$ cat config.mk
export PLATFORM = asap7
export DESIGN_NAME = button_debounce_pulse_flat
export DESIGN_NICKNAME = d
export VERILOG_FILES = /design/src/rtl/button_debounce_pulse_pkg.sv /design/src/rtl/button_debounce_pulse_if.sv /design/src/rtl/button_debounce_pulse_sync_2ff.sv /design/src/rtl/button_debounce_pulse.sv /design/src/flat_wrapper.sv
export SDC_FILE = /design/constraint.sdc
export NUM_CORES = 1
export LEC_CHECK = 0
export BUFFER_PORTS_ARGS = -buffer_cell BUFx2_ASAP7_75t_R
export CAP_MARGIN = 20
export CORE_MARGIN = 1
export CORE_UTILIZATION = 25
export CORNER = BC
export DETAILED_ROUTE_END_ITERATION = 12
export GPL_TIMING_DRIVEN = 0
export SLEW_MARGIN = 20
export SYNTH_ARGS = -nofsm -noshare
export SYNTH_HDL_FRONTEND = slang
export SYNTH_SLANG_ARGS = --single-unit
$ cat constraint.sdc
# times in ps, capacitances in fF
create_clock -name clk -period 310 [get_ports clk]
set_clock_uncertainty 15 [all_clocks]
set_input_delay 31 -clock clk [delete_from_list [all_inputs] [get_ports clk]]
set_output_delay 31 -clock clk [all_outputs]
set_load 5 [all_outputs]
$ cat src/rtl/button_debounce_pulse_pkg.sv
// Shared types and defaults for the pushbutton debounce front end.
// Optional build macro: DEBOUNCE_RELEASE_PULSE_EN (consumed by the interface and top).
package debounce_pkg;

    typedef enum logic [1:0] {
        IDLE      = 2'd0,
        ARMING    = 2'd1,
        HELD      = 2'd2,
        DISARMING = 2'd3
    } deb_state_e;

    localparam int unsigned STABLE_CYCLES_DEFAULT = 1000000;

    // Stability counter width; a 1-bit counter is the floor.
    function automatic int unsigned cnt_width(input int unsigned n);
        return (n <= 2) ? 1 : $clog2(n);
    endfunction

endpackage

$ cat src/rtl/button_debounce_pulse_if.sv
// Button-side signal bundle for button_debounce_pulse.
// btn_release exists only when DEBOUNCE_RELEASE_PULSE_EN is defined.
interface button_debounce_pulse_if;
    logic btn_in;
    logic btn_level;
    logic btn_press;
`ifdef DEBOUNCE_RELEASE_PULSE_EN
    logic btn_release;

    modport master (output btn_in, input btn_level, input btn_press, input btn_release);
    modport slave  (input btn_in, output btn_level, output btn_press, output btn_release);
`else
    modport master (output btn_in, input btn_level, input btn_press);
    modport slave  (input btn_in, output btn_level, output btn_press);
`endif
endinterface

$ cat src/rtl/button_debounce_pulse_sync_2ff.sv
// Two-flop synchronizer with synchronous active-high reset; reused by other input stages.
// Unaffected by DEBOUNCE_RELEASE_PULSE_EN.
module sync_2ff (
    input  logic clk,
    input  logic reset,
    input  logic async_in,
    output logic sync_out
);
    logic s1_q, s1_d;
    logic s2_q, s2_d;

    always_comb begin
        s1_d = async_in;
        s2_d = s1_q;
    end

    always_ff @(posedge clk) begin
        if (reset) begin
            s1_q <= 1'b0;
            s2_q <= 1'b0;
        end else begin
            s1_q <= s1_d;
            s2_q <= s2_d;
        end
    end

    assign sync_out = s2_q;
endmodule

$ cat src/rtl/button_debounce_pulse.sv
// Pushbutton debouncer: 2-flop sync, saturating stability counter, 4-state FSM.
// Define DEBOUNCE_RELEASE_PULSE_EN to add the btn_release pulse output.
//
//   state     | meaning
//   ----------+----------------------------------------------------
//   IDLE      | level 0, waiting for synced input to go high
//   ARMING    | input high, counting toward acceptance of a press
//   HELD      | level 1, waiting for synced input to go low
//   DISARMING | input low, counting toward acceptance of a release
module button_debounce_pulse
    import debounce_pkg::*;
#(
    parameter int unsigned STABLE_CYCLES = STABLE_CYCLES_DEFAULT
) (
    input  logic                    clk,
    input  logic                    reset,
    button_debounce_pulse_if.slave  bus
);
    localparam int unsigned     CNT_W    = cnt_width(STABLE_CYCLES);
    localparam logic [CNT_W-1:0] CNT_LAST = CNT_W'(STABLE_CYCLES - 1);

    logic             btn_sync;
    deb_state_e       state_q, state_d;
    logic [CNT_W-1:0] cnt_q, cnt_d;
    logic             level_q, level_d;
    logic             press_q, press_d;
`ifdef DEBOUNCE_RELEASE_PULSE_EN
    logic             release_q, release_d;
`endif

    sync_2ff u_sync (
        .clk      (clk),
        .reset    (reset),
        .async_in (bus.btn_in),
        .sync_out (btn_sync)
    );

    always_comb begin
        state_d   = state_q;
        cnt_d     = cnt_q;
        level_d   = level_q;
        press_d   = 1'b0;
`ifdef DEBOUNCE_RELEASE_PULSE_EN
        release_d = 1'b0;
`endif
        case (state_q)
            IDLE: begin
                if (btn_sync) begin
                    state_d = ARMING;
                    cnt_d   = '0;
                end
            end
            ARMING: begin
                // A drop back to 0 is a bounce: restart from the stable low state.
                if (!btn_sync) begin
                    state_d = IDLE;
                    cnt_d   = '0;
                end else if (cnt_q == CNT_LAST) begin
                    state_d = HELD;
                    level_d = 1'b1;
                    press_d = 1'b1;
                    cnt_d   = '0;
                end else begin
                    cnt_d = cnt_q + 1'b1;
                end
            end
            HELD: begin
                if (!btn_sync) begin
                    state_d = DISARMING;
                    cnt_d   = '0;
                end
            end
            DISARMING: begin
                if (btn_sync) begin
                    state_d = HELD;
                    cnt_d   = '0;
                end else if (cnt_q == CNT_LAST) begin
                    state_d   = IDLE;
                    level_d   = 1'b0;
`ifdef DEBOUNCE_RELEASE_PULSE_EN
                    release_d = 1'b1;
`endif
                    cnt_d     = '0;
                end else begin
                    cnt_d = cnt_q + 1'b1;
                end
            end
            default: begin
                state_d = IDLE;
                cnt_d   = '0;
            end
        endcase
    end

    always_ff @(posedge clk) begin
        if (reset) begin
            state_q   <= IDLE;
            cnt_q     <= '0;
            level_q   <= 1'b0;
            press_q   <= 1'b0;
`ifdef DEBOUNCE_RELEASE_PULSE_EN
            release_q <= 1'b0;
`endif
        end else begin
            state_q   <= state_d;
            cnt_q     <= cnt_d;
            level_q   <= level_d;
            press_q   <= press_d;
`ifdef DEBOUNCE_RELEASE_PULSE_EN
            release_q <= release_d;
`endif
        end
    end

    assign bus.btn_level   = level_q;
    assign bus.btn_press   = press_q;
`ifdef DEBOUNCE_RELEASE_PULSE_EN
    assign bus.btn_release = release_q;
`endif
endmodule
$ cat src/flat_wrapper.sv
// flat-port wrapper written by rule: the top's interface ports become plain ports
module button_debounce_pulse_flat import debounce_pkg::*;
#(
    parameter int unsigned STABLE_CYCLES = STABLE_CYCLES_DEFAULT
)
  (clk, reset, bus_btn_in, bus_btn_level, bus_btn_press);
  button_debounce_pulse_if bus_i ();
  input  logic clk;
  input  logic reset;
  input wire logic [$bits(bus_i.btn_in)-1:0] bus_btn_in;
  output wire logic [$bits(bus_i.btn_level)-1:0] bus_btn_level;
  output wire logic [$bits(bus_i.btn_press)-1:0] bus_btn_press;
  assign bus_i.btn_in = bus_btn_in;
  assign bus_btn_level = bus_i.btn_level;
  assign bus_btn_press = bus_i.btn_press;
  button_debounce_pulse #(.STABLE_CYCLES(STABLE_CYCLES)) u_core (.clk(clk), .reset(reset), .bus(bus_i));
endmodule
==> qor.csv <==
stage;metric;value;unit
grt;grt_pass1_wl;669;um
setup_path;crit_chain;OR5x1, OR3x1, BUFx3, OR3x1, XOR2x2, AND2x2;
die;rows;34;
timing;min_period;236;ps
setup_path;slowest_delay;55;ps
logic_synthesis;synthArstFlopShare;0;%
clock_network;numCtsBuffers;3;
grt;grt_max_degree;15;
placed_design;dp_cells;247;
logic_synthesis;syn-cell-area;21.8;um2
die;die_w;11.3;um
timing;finalCritPeriodShare;76.0;%
worst_hold_path;hold_class;in -> reg;
drt;m2Wirelength;165;um
logic_synthesis;synth_ff_type;DFFHQNx1;
logic_synthesis;synth.distinct_cells;26;
power;ir_drop;0.00207;V
clock_network;postCtsSetupRepairBufs;0;
setup_path;worstPathRequired;327;ps
logic_synthesis;ys_seq_area_share;34.8;%
clock_network;root_buffer;BUFx2;
placed_design;hpwl;291;um
power;power.total;201;uW
timing;final-setup-viol-count;0;
power;pwr-share-comb;6.5;%
drt;wl_m3;193;um
power;leakage;0.0150;uW
clock_network;cts_tree;done;
drt;drtIter0Drc;21;
job;cap_violations;0;
die;dieArea;129;um2
clock_network;htree_levels;1;
drt;vias_per_cell;5.94;
finish;final_area;24.6;um2
power;p_switching;48.0;uW
setup_path;critPathKind;reg -> reg;
setup_path;crit_top_cell;OR3x1;
logic_synthesis;yosys_warnings;1;
logic_synthesis;synth-seq-cells;26;
finish;multi_input_area;12.4;um2
finish;fin_nets;189;
logic_synthesis;synth_fp_nets;178;
clock_network;clkLatencyLatePin;39;ps
power;p_per_area;8180;nW/um2
die;io-pin-count;5;
timing;hold_viol_final;0;
die;initial_utilization;25.6;%
power;swShare;23.9;%
drt;finalWirelength;391;um
drt;dr.pass1.iters;2;
timing;rsz0062_at_grt;no;
logic_synthesis;ys_top_cells_by_count;DFFHQNx1 (26), INVx1 (20), OR3x1 (16);
clock_network;cts_buffer_depth;2;
clock_network;cts_sinks;26;
power;seq_power_share;63.1;%
timing;slew_viol_final;0;
drt;drc_errors;0;
setup_path;cp.arrival;252;ps
timing;slew_headroom;84.1;%
setup_path;slowest_stage;DFFHQNx1;
clock_network;cts_hold_buf;2;
power;clockPowerShare;30.4;%
finish;diodes;0;
logic_synthesis;syn_avg_cell_area;0.125;um2
drt;dr_wl_m4;26;um
finish;final.fill_count;387;
timing;fmax;4240;MHz
drt;ant_nets;0;
finish;fin_cells;253;
placed_design;io_buffers;4;
finish;area_growth_syn_to_layout;12.6;%
placed_design;dpl_cell_area;24.1;um2
die;die_h;11.3;um
setup_path;crit_path_start_kind;flop;
setup_path;cp_max_fo;10;
timing;tns;0;ps
clock_network;path_clk_slew;35;ps
grt;grt-ovfl-total;0;
logic_synthesis;yosys.area.top_type;DFFHQNx1;
drt;vias;1504;
placed_design;gp_congestion;0.521;
logic_synthesis;synth_top_cell_area_share;34.8;%
logic_synthesis;ys_top_cells_by_area;DFFHQNx1 (35%), OR3x1 (6.4%), AO21x1 (5.6%);
finish;layout-drive-gt1-share;28.1;%
power;p_int;153;uW
drt;wl_per_cell;1.55;um
setup_path;end_kind;flop;
outcome;status;complete, no violations;
logic_synthesis;syn_inst;175;
grt;first_global_vias;1479;
timing;worst_pin_slew;51.0;ps
logic_synthesis;yosys.cell_count.top_type;DFFHQNx1;
clock_network;postCtsResizedCells;0;
die;coreArea;85.3;um2
grt;track_usage;4.08;%
finish;seq_area;7.58;um2
[path summary, 6_finish.rpt]
path / startpoint / endpoint / slack, ps / cells after the start
setup / recovery: u_core.cnt_q[0] / u_core.cnt_q[13] / 74 / 6
hold / removal: reset / u_core.cnt_q[6] / 5 / 3
setup reg to reg: u_core.cnt_q[0] / u_core.cnt_q[13] / 74 / 6
hold reg to reg: u_core.u_sync.s1_q / u_core.u_sync.sync_out / 20 / 1
[metrics by stage]
stage / worst slack [ps] / hold WS, ps / utilization, %
2_1_floorplan: 87.5 / 17.8 / -
3_3_place_gp: 75.5 / 18.3 / 28.2
3_5_place_dp: 75.2 / 18.5 / 28.2
4_1_cts: 75.4 / 5.62 / 28.8
5_1_grt: 68.2 / 4.07 / 28.8
6_report: 74.4 / 5.15 / 28.8
[power by group through the flow]
stage | logic [uW] | clock network (uW) | registers (uW)
2_1_floorplan | 10.3 | 0 | 132
3_3_place_gp | 12.5 | 0 | 132
3_5_place_dp | 12.6 | 0 | 132
4_1_cts | 13.2 | 62.5 | 127
5_1_grt | 13.8 | 65.8 | 127
6_report | 13.1 | 61.0 | 127
[cell type report]
type,count,share of cell area [%]
clock buffers,4,1.37
well taps,68,8.08
plain buffers,8,3.68
flip-flops and latches,26,30.9
repair buffers,6,1.78
inverters,20,3.56
multi-input cells,121,50.7
[cells by family after synthesis]
kind of cell / synth area share, %
simple gates: 34.6
compound gates: 18.8
buf+inv: 8.16
flops: 34.8
xor+xnor: 3.68
[cell usage in the layout (no fill, tap or decap), types with 3 or more instances in the layout]
cell type   n
OR3x1      16
AOI21x1     8
AND5x1      3
XOR2x2      3
AND3x1      7
DFFHQNx1   26
NAND2x1     8
BUFx2      11
INVx1      20
BUFx6f      4
AND2x2      9
OR5x1       7
NOR3x1      3
NOR2x1     12
OR4x1       6
AO21x1     14
OR2x2       6
AO21x2      4
OA21x2      5
[sequential cells by signal, indices dropped and copies added (netlist names)]
signal,cells
u_core.bus.btn_press,1
u_core.bus.btn_level,1
u_core.u_sync.sync_out,1
u_core.state_q,2
u_core.cnt_q,20
u_core.u_sync.s1_q,1
[critical path: cells and delay by family, from the launching register on]
| kind | cells | cell delay (ps) |
|---|---|---|
| simple gates | 4 | 111 |
| flops | 1 | 55 |
| xor+xnor | 1 | 26 |
| buf+inv | 1 | 20 |
[metal layers]
metal | vias to the layer above | GRT usage (%) | part of all wire (%)
M7 | - | 0 | 0
M6 | 0 | 0 | 0
M5 | 0 | 0.833 | 1.0
M4 | 6 | 1.28 | 6.6
M3 | 61 | 8.24 | 49
M2 | 807 | 9.40 | 42
M1 | 630 | - | -
Note: power is estimated with default switching activity, not from simulation.
